--- src/rtl/stepper_move_sequencer.sv ---
// Stepper move sequencer: runs a move of N steps at one step per `period` clocks, first step `period` clocks after accept.
// cmd_ready only while IDLE; abort and the direction-matching end-stop end a running move early.
module stepper_move_sequencer #(
  parameter int STEP_BITS   = 16,
  parameter int PERIOD_BITS = 16,
  parameter int POS_BITS    = 16
) (
  input  logic                   clock_clk,
  input  logic                   reset_reset,
  input  logic                   cmd_valid,
  output logic                   cmd_ready,
  input  logic                   cmd_dir,
  input  logic [STEP_BITS-1:0]   cmd_steps,
  input  logic [PERIOD_BITS-1:0] cmd_period,
  input  logic                   abort,
  input  logic                   limit_fwd,
  input  logic                   limit_rev,
  input  logic                   hold_en,
  output logic [3:0]             coil,
  output logic                   busy,
  output logic                   done,
  output logic [1:0]             status,
  output logic [STEP_BITS-1:0]   steps_left,
  output logic [POS_BITS-1:0]    position
);

  typedef enum logic [1:0] {IDLE, RUN, FIN} state_t;

  state_t                 state, state_nxt;
  logic                   dir_q, dir_nxt;
  logic [PERIOD_BITS-1:0] period_q, period_nxt;
  logic [PERIOD_BITS-1:0] cnt, cnt_nxt;
  logic [STEP_BITS-1:0]   steps_nxt;
  logic [POS_BITS-1:0]    pos_nxt;
  logic [1:0]             phase, phase_nxt;
  logic [1:0]             status_nxt;
  logic [3:0]             coil_nxt;
  logic                   run_limit_hit;
  logic                   cmd_limit_hit;

  assign cmd_ready     = (state == IDLE);
  assign busy          = (state == RUN);
  assign done          = (state == FIN);
  assign run_limit_hit = dir_q ? limit_fwd : limit_rev;
  assign cmd_limit_hit = cmd_dir ? limit_fwd : limit_rev;

  always_comb begin
    state_nxt  = state;
    dir_nxt    = dir_q;
    period_nxt = period_q;
    cnt_nxt    = cnt;
    steps_nxt  = steps_left;
    pos_nxt    = position;
    phase_nxt  = phase;
    status_nxt = status;
    case (state)
      IDLE: begin
        if (cmd_valid) begin
          dir_nxt    = cmd_dir;
          steps_nxt  = cmd_steps;
          // Period below 2 would make a step every cycle with no counting room.
          period_nxt = (cmd_period < PERIOD_BITS'(2)) ? PERIOD_BITS'(2) : cmd_period;
          cnt_nxt    = '0;
          if (cmd_steps == '0) begin
            state_nxt  = FIN;
            status_nxt = 2'b00;
          end else if (cmd_limit_hit) begin
            state_nxt  = FIN;
            status_nxt = 2'b10;
          end else begin
            state_nxt = RUN;
          end
        end
      end
      RUN: begin
        // Abort outranks the end-stop, and both suppress a step due this cycle.
        if (abort) begin
          state_nxt  = FIN;
          status_nxt = 2'b01;
        end else if (run_limit_hit) begin
          state_nxt  = FIN;
          status_nxt = 2'b10;
        end else if (cnt == period_q - PERIOD_BITS'(1)) begin
          cnt_nxt   = '0;
          phase_nxt = dir_q ? phase + 2'd1 : phase - 2'd1;
          pos_nxt   = dir_q ? position + POS_BITS'(1) : position - POS_BITS'(1);
          steps_nxt = steps_left - STEP_BITS'(1);
          if (steps_left == STEP_BITS'(1)) begin
            state_nxt  = FIN;
            status_nxt = 2'b00;
          end
        end else begin
          cnt_nxt = cnt + PERIOD_BITS'(1);
        end
      end
      FIN:     state_nxt = IDLE;
      default: state_nxt = IDLE;
    endcase
    coil_nxt = ((state_nxt != IDLE) || hold_en) ? (4'b0001 << phase_nxt) : 4'b0000;
  end

  always_ff @(posedge clock_clk or posedge reset_reset) begin
    if (reset_reset) begin
      state      <= IDLE;
      dir_q      <= 1'b0;
      period_q   <= PERIOD_BITS'(2);
      cnt        <= '0;
      steps_left <= '0;
      position   <= '0;
      phase      <= 2'd0;
      status     <= 2'b00;
      coil       <= 4'b0000;
    end else begin
      state      <= state_nxt;
      dir_q      <= dir_nxt;
      period_q   <= period_nxt;
      cnt        <= cnt_nxt;
      steps_left <= steps_nxt;
      position   <= pos_nxt;
      phase      <= phase_nxt;
      status     <= status_nxt;
      coil       <= coil_nxt;
    end
  end

endmodule

--- config.mk ---
export PLATFORM = asap7
export DESIGN_NAME = stepper_move_sequencer
export DESIGN_NICKNAME = d
export VERILOG_FILES = /design/src/rtl/stepper_move_sequencer.sv
export SDC_FILE = /design/constraint.sdc
export NUM_CORES = 1
export LEC_CHECK = 0
export BUFFER_PORTS_ARGS = -buffer_cell BUFx2_ASAP7_75t_R
export CORE_AREA = 2.5 2.5 16.4 16.6
export CORNER = TC
export DETAILED_ROUTE_END_ITERATION = 7
export DIE_AREA = 0 0 18.9 19.1
export GPL_TIMING_DRIVEN = 0
export HOLD_SLACK_MARGIN = 5.0
export PLACE_DENSITY = 0.6
export SYNTH_ARGS = -nofsm -noshare
export SYNTH_HDL_FRONTEND = slang
export SYNTH_SLANG_ARGS = --single-unit
export TNS_END_PERCENT = 5
--- constraint.sdc ---
# times in ps, capacitances in fF
create_clock -name clock_clk -period 880 [get_ports clock_clk]
set_clock_uncertainty 10 [all_clocks]
set_input_delay 44 -clock clock_clk [delete_from_list [all_inputs] [get_ports clock_clk]]
set_output_delay 44 -clock clock_clk [all_outputs]
set_load 2 [all_outputs]
==> reports/qor.yml, run 1 <==
outcome:
  status: "complete, no violations"
detailed_routing:
  drtIter0Drc: 194
  vias: 5716
  drcViolationCount: 0
  detail_route.wl_per_cell_um: 2.141
  drtAntennaViolNets: 0
  viasPerCell: 6.701
  drt_first_pass_iters: 3
  wl_um: 1826
clock_network:
  cts.sinks: 75
  clk_pin_slew_ps: 22
  cts_tree: "done"
  cts_buffers: 9
  ctsResizeCount: 0
  clockRootBuffer: "BUFx4"
  clk_path_buf_depth: 2
  htreeDepth: 3
  clock_latency_ps: 64
finish:
  final_util_pct: 48.29
  area_growth_pct: 21.88
  drive_gt1_share_pct: 38.35
  nFillCells: 1036
  antenna_cells: 0
  fin_nets: 787
  register_area_um2: 28.43
  multiInputGateArea_um2: 41.80
sta:
  max_freq_ghz: 2.171
  hold_viol: 0
  final.min_clock_period_ps: 460.6
  slew_violations: 0
  finalCritPeriodShare_pct: 52.34
  final-setup-viol-count: 0
  maxSlewHeadroom_pct: 74.96
  rsz0062_at_grt: "no"
  worstMarginPinSlew_ps: 80.12
  fin_setup_tns_ps: 0
synth:
  ys_top_cells_by_count: "75 x DFFASRHQNx1, 71 x INVx1, 41 x AND3x1"
  synth.distinct_cells: 42
  synth_top_flop_cell: "DFFASRHQNx1"
  async_reset_ff_share_pct: 100.0
  netlist_area_um2: 75.42
  yosysTopAreaCell: "DFFASRHQNx1"
  syn_area_per_cell_um2: 0.1361
  yosysTopAreaCellShare_pct: 37.70
  synth_most_common_cell: "DFFASRHQNx1"
  synthTopCellsByArea: "DFFASRHQNx1 38%, XNOR2x2 5.5%, OA21x2 5.3%"
  postSynthCellCount: 554
  yosysWarnings: 1
  ys_ff_latch: 75
  yosysSeqAreaShare_pct: 37.70
setup_path:
  path_delay_family: "simple AND/OR/NAND/NOR gates"
  critical_path_class: "reg -> reg"
  cp_num_buf_inv: 1
  end_kind: "register"
  crit_chain: "AND5x2 -> AND4x1 -> XOR2x2 -> OR4x1 -> OR3x1 -> OR3x1 -> BUFx3 -> OR3x1 -> AOI21x1"
  critPathMaxStageDelay_ps: 82
  worstSetupStartpointType: "register"
  required_ps: 916
  crit_fanout: 10
  reg2reg_depth: 9
  critPathArrivalTime_ps: 496
  slowest_stage: "DFFASRHQNx1"
  cp.depth: 9
  critPathMostFrequentCell: "OR3x1"
hold_path:
  min_path_type: "in -> reg"
  whs_path_depth: 4
floorplan:
  core_um2: 190.4
  fp.dieH_um: 19.10
  die_w_um: 18.90
  dieArea_um2: 361.0
  fp-row-count: 51
  io_pins: 81
  start_util_pct: 39.62
pwr:
  pwr-share-seq_pct: 35.7
  p_sw_uw: 158.6
  power_density_nw_per_um2: 4467
  p_comb_share_pct: 46.8
  clkPwrFrac_pct: 17.4
  p_leak_uw: 0.06835
  power_uw: 410.6
  peakVddDrop_mv: 0.9583
  intPower_uw: 252.0
  swShare_pct: 38.62
global_route:
  grt_pass1_wl_um: 2848
  track_usage_pct: 6.019
  grt_max_degree: 27
  first_global_vias: 5350
  overflow: 0
place:
  place_hpwl_um: 1437
  gp_congestion: 0.5559
  port_buffers: 80
job:
  drv_cap: 0
## metrics by stage
step | hold WS, ps | instance area, um^2 | setup WS [ps] | std cells
detailed placement | 49.93 | 88.35 | 418.2 | 813
finish | 7.631 | 91.93 | 419.4 | 853
CTS | 5.021 | 91.78 | 420.3 | 851
floorplan | 39.61 | 78.66 | 453.2 | 628
global route | 5.348 | 91.93 | 408.1 | 853
global placement | 58.02 | 87.47 | 420.9 | 810
## flip-flops by register name, summed over array words and instances (netlist names)
name and count:
state 2, position 16, phase 2, period_q 16, dir_q 1, steps_left 16
coil 4, status 2, cnt 16
## path summary, 6_finish.rpt
check | slack, ps | startpoint | end
max | 419 | period_q[4] | coil[1]
min | 8 | cmd_period[1] | period_q[1]
max reg2reg | 419 | period_q[4] | coil[1]
min reg2reg | 57 | status[0] | status[0]
max in group asynchronous | 747 | reset_reset | position[4]
min in group asynchronous | 11 | reset_reset | steps_left[13]
## power groups by stage
stage / Sequential, uW / Combinational [uW] / Clock, uW
3_5_place_dp: 149 / 191 / 0
4_1_cts: 147 / 193 / 72.7
5_1_grt: 149 / 202 / 75.6
3_3_place_gp: 149 / 188 / 0
2_1_floorplan: 144 / 155 / 0
6_report: 147 / 192 / 71.6
## cell type report
type                       instances  area share (%)
sequential                        75           30.93
clock buffer                      16           1.983
tap                              102           3.236
buffer                            25           2.220
timing repair buffer             107           9.199
multi-input combinational        382           45.47
inverter                          71           3.394
tie                               75           3.569
## worst min-delay path, cell delays in order
cell     delay, ps
BUFx2           15
BUFx2           18
INVx1            9
AOI22x1         10
## metal layers
metal | wire (um) | GRT usage [%]
M7 | 0 | 0
M6 | 0 | 0
M5 | 51 | 1.283
M4 | 136 | 2.037
M3 | 874 | 11.91
M2 | 764 | 13.96
## repair_timing
item | in CTS | in global routing
hold endpoints to repair | 31 | 2
hold buffers | 22 | 2
setup buffers | 0 | 0
## kinds of logic (layout without fill, tap and decap cells)
logic type	Yosys count	after routing	synth area share, %
AOI/OAI and AO/OA	109	109	16.45
xor gates and xnor gates	46	46	9.936
and+or+nand+nor	225	225	28.59
buffers and inverters	96	219	6.824
adders and majority gates	2	2	0.4446
other	1	75	0.05799
DFF	75	75	37.70
## placed cells by master, fill, tap and decap left out, drive strengths merged, types with 6 or more instances in the layout
cell | synthesis | layout
AND2 | 30 | 30
OR5 | 10 | 10
XOR2 | 12 | 12
OR2 | 17 | 17
INV | 71 | 71
OAI21 | 7 | 7
AOI21 | 7 | 7
AND3 | 42 | 42
OA21 | 39 | 39
NAND2 | 34 | 34
DFFASRHQN | 75 | 75
TIEHI | 1 | 75
AND4 | 20 | 20
NOR2 | 12 | 12
OA211 | 6 | 6
XNOR2 | 34 | 34
BUF | 25 | 148
AO21 | 24 | 24
AO32 | 7 | 7
OR3 | 28 | 28
OR4 | 22 | 22
Power figures use the tool's default switching activity.
==> inputs of run 2 (changes only) <==
==> constraint.sdc (replaced) <==
# times in ps, capacitances in fF
create_clock -name clock_clk -period 470 [get_ports clock_clk]
set_clock_uncertainty 10 [all_clocks]
set_input_delay 23.5 -clock clock_clk [delete_from_list [all_inputs] [get_ports clock_clk]]
set_output_delay 23.5 -clock clock_clk [all_outputs]
set_load 2 [all_outputs]
==> reports/qor.yml, run 2 (synthesis gave the netlist of run 1 again) <==
outcome:
  status: "complete, no violations"
detailed_routing:
  drtAntennaViolNets: 0  # unchanged
  vias: 5973  # +4.5%
  detail_route.wl_per_cell_um: 2.062  # -3.7%
  viasPerCell: 6.585  # -1.7%
  drcViolationCount: 0  # unchanged
  drtIter0Drc: 163  # -16%
  drt_first_pass_iters: 3  # unchanged
  wl_um: 1870  # +2.4%
global_route:
  grt_max_degree: 27  # unchanged
  track_usage_pct: 6.158  # +0.14 points
  m3_usage_pct: 12.36  # +0.45 points
  overflow: 0  # unchanged
  gr-max-usage-layer: "M2"
  first_global_vias: 5579  # +4.3%
  grt_pass1_wl_um: 2932  # +2.9%
  m2_usage_pct: 14.20  # +0.25 points
  use_m4_pct: 1.995  # -0.043 points
sta:
  final-setup-viol-count: 0  # unchanged
  max_freq_ghz: 2.186  # +0.69%
  maxSlewHeadroom_pct: 74.79  # -0.17 points
  final.min_clock_period_ps: 457.4  # -3.172 ps
  rsz0062_at_grt: "no"
  finalCritPeriodShare_pct: 97.33  # +45 points
  hold_slack_ps: 7.690  # +0.05941 ps
  slew_violations: 0  # unchanged
  worstMarginPinSlew_ps: 80.66  # +0.5404 ps
  fin_setup_tns_ps: 0  # unchanged
  hold_viol: 0  # unchanged
setup_path:
  timing.rr.start: "period_q[3]"
  crit_fanout: 10  # unchanged
  rr_endpoint: "coil[1]"
  worstSetupStartpointType: "register"
  required_ps: 506  # -409 ps
  critPathArrivalTime_ps: 494  # -2 ps
  critical_path_class: "reg -> reg"
  reg2reg_depth: 9  # unchanged
  r2r_setup_slack_ps: 13  # -407 ps
  end_kind: "register"
  worstSetupStartpoint: "period_q[3]"
  endpoint: "coil[1]"
pwr:
  p_comb_share_pct: 48.3  # +1.5 points
  power_uw: 789.5  # +92%
  swShare_pct: 38.28  # -0.34 points
  pwr-share-seq_pct: 34.7  # -1.0 points
  p_sw_uw: 302.3  # +91%
  peakVddDrop_mv: 1.814  # +89%
  intPower_uw: 487.2  # +93%
  p_leak_uw: 0.07219  # +5.6%
  power_density_nw_per_um2: 8234  # +84%
  clkPwrFrac_pct: 17.0  # -0.4 points
place:
  place_hpwl_um: 1437  # unchanged
  gp_congestion: 0.5559  # unchanged
  port_buffers: 80  # unchanged
clock_network:
  htreeDepth: 3  # unchanged
  clock_latency_ps: 64  # about the same
  ctsResizeCount: 0  # unchanged
  clockRootBuffer: "BUFx4"
  cts.sinks: 75  # unchanged
  clk_path_buf_depth: 2  # unchanged
  clk_pin_slew_ps: 24  # about the same
  cts_buffers: 9  # unchanged
  cts_tree: "done"
floorplan:
  fp-row-count: 51  # unchanged
  dieArea_um2: 361.0  # unchanged
  die_w_um: 18.90  # unchanged
  io_pins: 81  # unchanged
  core_um2: 190.4  # unchanged
  start_util_pct: 39.62  # unchanged
  fp.dieH_um: 19.10  # unchanged
job:
  drv_cap: 0  # unchanged
finish:
  antenna_cells: 0  # unchanged
  fin_nets: 841  # +6.9%
  area_growth_pct: 27.14
  mostFrequentLayoutCell: "BUFx2"
  layout_common_cells: "178 x BUFx2, 75 x DFFASRHQNx1, 75 x TIEHIx1, 70 x INVx1, 41 x AND3x1"
  drive_gt1_share_pct: 42.48  # +4.1 points
hold_path:
  min_path_type: "in -> async"
## run 2: worst min-delay path by stage
| stage | startpoint | end | cells after the start |
|---|---|---|---|
| floorplan | cmd_period[1] | period_q[1] | 2 |
| CTS | cmd_period[11] | period_q[11] | 4 |
| finish | reset_reset | steps_left[12] | 5 |
| global route | cmd_period[11] | period_q[11] | 4 |
| detailed placement | reset_reset | steps_left[13] | 2 |
| global placement | cmd_period[0] | period_q[0] | 2 |
## run 2: worst max-delay path, stage by stage (launching register included)
cell         delay [ps]
DFFASRHQNx1          77
AND5x2               63
AND4x1               50
XOR2x2               33
OR4x1                38
OR3x1                49
OR3x1                39
BUFx3                28
OR3x1                35
AOI21x1              12
## run 2: power by group through the flow
stage / logic (uW) / clock network, uW / registers, uW
after CTS: 379 / 136 / 275
after detailed placement: 357 / 0 / 280
after global placement: 351 / 0 / 280
final: 381 / 134 / 274
after floorplan: 290 / 0 / 270
after global routing: 401 / 142 / 278
## run 2: final cells by class
type | instances | area (um^2)
flip-flops and latches | 75 | 28.43
clock buffers | 16 | 1.823
repair buffers | 161 | 12.42
fillers | 1039 | 94.46
plain buffers | 25 | 2.041
well taps | 102 | 2.974
inverters | 71 | 3.120
multi-input cells | 382 | 41.80
tie cells | 75 | 3.281
## run 2: through the flow
stage	setup slack [ps]	utilization [%]	cell area, um^2	cells
after CTS	11.05	50.25	95.64	904
after global placement	10.85	45.95	87.47	810
after detailed placement	8.214	46.42	88.35	813
after global routing	1.603	50.38	95.89	907
final	12.55	50.38	95.89	907
after floorplan	43.15	-	78.66	628
## run 2: what timing repair did
item / 4_1_cts / 5_1_grt
setup endpoints to repair: 0 / 2
setup buffers: 0 / 2
hold buffers: 75 / 1
hold endpoints to repair: 94 / 1
## run 2: per-layer routing
metal  routed length (um)  share of wire, %
M2                    774                41
M7                      0                 0
M5                     48               2.6
M4                    136               7.3
M3                    911                49
M6                      0                 0
==> inputs of run 3 (changes only) <==
--- a/config.mk
+++ b/config.mk
@@ -13,6 +13,7 @@
 export GPL_TIMING_DRIVEN = 0
 export HOLD_SLACK_MARGIN = 5.0
 export PLACE_DENSITY = 0.6
+export SETUP_SLACK_MARGIN = 20.0
 export SYNTH_ARGS = -nofsm -noshare
 export SYNTH_HDL_FRONTEND = slang
 export SYNTH_SLANG_ARGS = --single-unit
==> reports/qor.yml, run 3 (synthesis gave the netlist of run 1 again) <==
clock_network:
  clockRootBuffer: "BUFx4"
  clock_latency_ps: 64  # about the same
  clk_pin_slew_ps: 24  # about the same
  cts_tree: "done"
  clk_path_buf_depth: 2  # unchanged
  cts.sinks: 75  # unchanged
  cts_buffers: 9  # unchanged
  htreeDepth: 3  # unchanged
global_route:
  grt_max_degree: 27  # unchanged
  track_usage_pct: 6.180  # +0.022 points
  first_global_vias: 5587  # +0.14%
  grt_pass1_wl_um: 2942  # +0.34%
  overflow: 0  # unchanged
sta:
  finalCritPeriodShare_pct: 95.22  # -2.1 points
  maxSlewHeadroom_pct: 74.79  # about the same
  fin_setup_tns_ps: 0  # unchanged
  max_freq_ghz: 2.234  # +2.2%
  hold_viol: 0  # unchanged
  slew_violations: 0  # unchanged
  worstMarginPinSlew_ps: 80.66  # +0.002335 ps
  final-setup-viol-count: 0  # unchanged
  final.min_clock_period_ps: 447.5  # -9.910 ps
  rsz0062_at_grt: "yes"
detailed_routing:
  drtAntennaViolNets: 0  # unchanged
  viasPerCell: 6.595  # +0.14%
  drtIter0Drc: 145  # -11%
  drt_first_pass_iters: 4  # +1
  drcViolationCount: 0  # unchanged
  wl_um: 1875  # +0.27%
  detail_route.wl_per_cell_um: 2.065  # +0.16%
  vias: 5988  # +0.25%
setup_path:
  critPathMostFrequentCell: "OR3x1"
  critPathArrivalTime_ps: 484  # -10 ps
  crit_chain: "BUFx6f -> AND5x2 -> AND4x2 -> XOR2x2 -> OR4x1 -> OR3x2 -> OR3x1 -> BUFx3 -> OR3x1 -> AOI21x1"
  crit_fanout: 10  # unchanged
  slowest_stage: "DFFASRHQNx1"
  critical_path_class: "reg -> reg"
  path_delay_family: "simple AND/OR/NAND/NOR gates"
  critPathMaxStageDelay_ps: 61  # -16 ps
  required_ps: 506  # about the same
  worstSetupStartpointType: "register"
  cp_num_buf_inv: 2  # +1
  end_kind: "register"
floorplan:
  dieArea_um2: 361.0  # unchanged
  fp.dieH_um: 19.10  # unchanged
  start_util_pct: 39.62  # unchanged
  fp-row-count: 51  # unchanged
  core_um2: 190.4  # unchanged
  io_pins: 81  # unchanged
  die_w_um: 18.90  # unchanged
job:
  drv_cap: 0  # unchanged
finish:
  drive_gt1_share_pct: 42.80  # +0.32 points
  area_growth_pct: 27.43
  layout_common_cells: "178 x BUFx2, 75 x DFFASRHQNx1, 75 x TIEHIx1, 70 x INVx1, 41 x AND3x1"
  layout.cells.non_filler: 908  # +0.11%
  fin_nets: 842  # +0.12%
  nFillCells: 1033  # -0.58%
  mostFrequentLayoutCell: "BUFx2"
  antenna_cells: 0  # unchanged
pwr:
  power_density_nw_per_um2: 8241  # about the same
  p_leak_uw: 0.07252  # +0.46%
  peakVddDrop_mv: 1.861  # +2.5%
  power_uw: 792.0  # +0.32%
place:
  gp_congestion: 0.5559  # unchanged
  port_buffers: 80  # unchanged
  placed_cells: 813  # unchanged
  place_hpwl_um: 1437  # unchanged
outcome:
  status: "complete, no violations"
hold_path:
  min_path_type: "in -> reg"
[run 3: path summary, 6_finish.rpt]
check,start,to,slack (ps),cells past startpoint
min in group asynchronous,reset_reset,steps_left[12],9,5
worst min register to register,status[0],status[0],57,2
max in group asynchronous,reset_reset,period_q[13],378,6
worst max-delay path,period_q[2],coil[1],22,10
worst max register to register,period_q[2],coil[1],22,10
worst min-delay path,cmd_steps[7],steps_left[7],8,5
[run 3: cell type report]
class                   instances  area [um^2]  share of cell area, %
repair buffers                162        12.51                  13.02
well taps                     102        2.974                  3.095
inverters                      71        3.120                  3.246
multi-input cells             382        41.93                  43.63
clock buffers                  16        1.823                  1.896
tie cells                      75        3.281                  3.413
flip-flops and latches         75        28.43                  29.58
plain buffers                  25        2.041                  2.124
[run 3: tightest hold or removal path, stage by stage]
cell,delay (ps)
BUFx2,15
BUFx2,19
INVx1,10
AOI22x1,8
OA21x2,23
[run 3: layer usage]
| layer | up-vias | share of wire [%] | wire [um] | track usage [%] |
|---|---|---|---|---|
| M2 | 3315 | 41 | 770 | 14.22 |
| M5 | 0 | 2.7 | 50 | 1.295 |
| M4 | 56 | 7.5 | 141 | 2.005 |
| M7 | - | 0 | 0 | 0 |
| M1 | 2330 | - | - | - |
| M3 | 287 | 49 | 913 | 12.40 |
| M6 | 0 | 0 | 0 | 0 |
[run 3: power by group]
part,leakage [uW],switching (uW),total (uW),internal (uW)
Sequential,0.0133,51.7,272,220
Clock,0.00227,65.5,135,69.3
Combinational,0.0569,186,385,199
[run 3: per-stage QoR]
step	utilization, %	worst slack, ps	area [um^2]	hold WS, ps
floorplan	-	43.15	78.66	19.11
global placement	45.95	10.85	87.47	38.04
detailed placement	46.42	8.214	88.35	29.43
CTS	50.41	23.14	95.95	5.282
global route	50.49	11.61	96.11	5.143
finish	50.49	22.46	96.11	8.094
[run 3: what timing repair did]
action | CTS | global route
resized for setup | 3 | 0
hold endpoints to repair | 94 | 1
endpoints found under the setup margin | 10 | 13
hold buffers | 75 | 1
setup buffers | 2 | 1
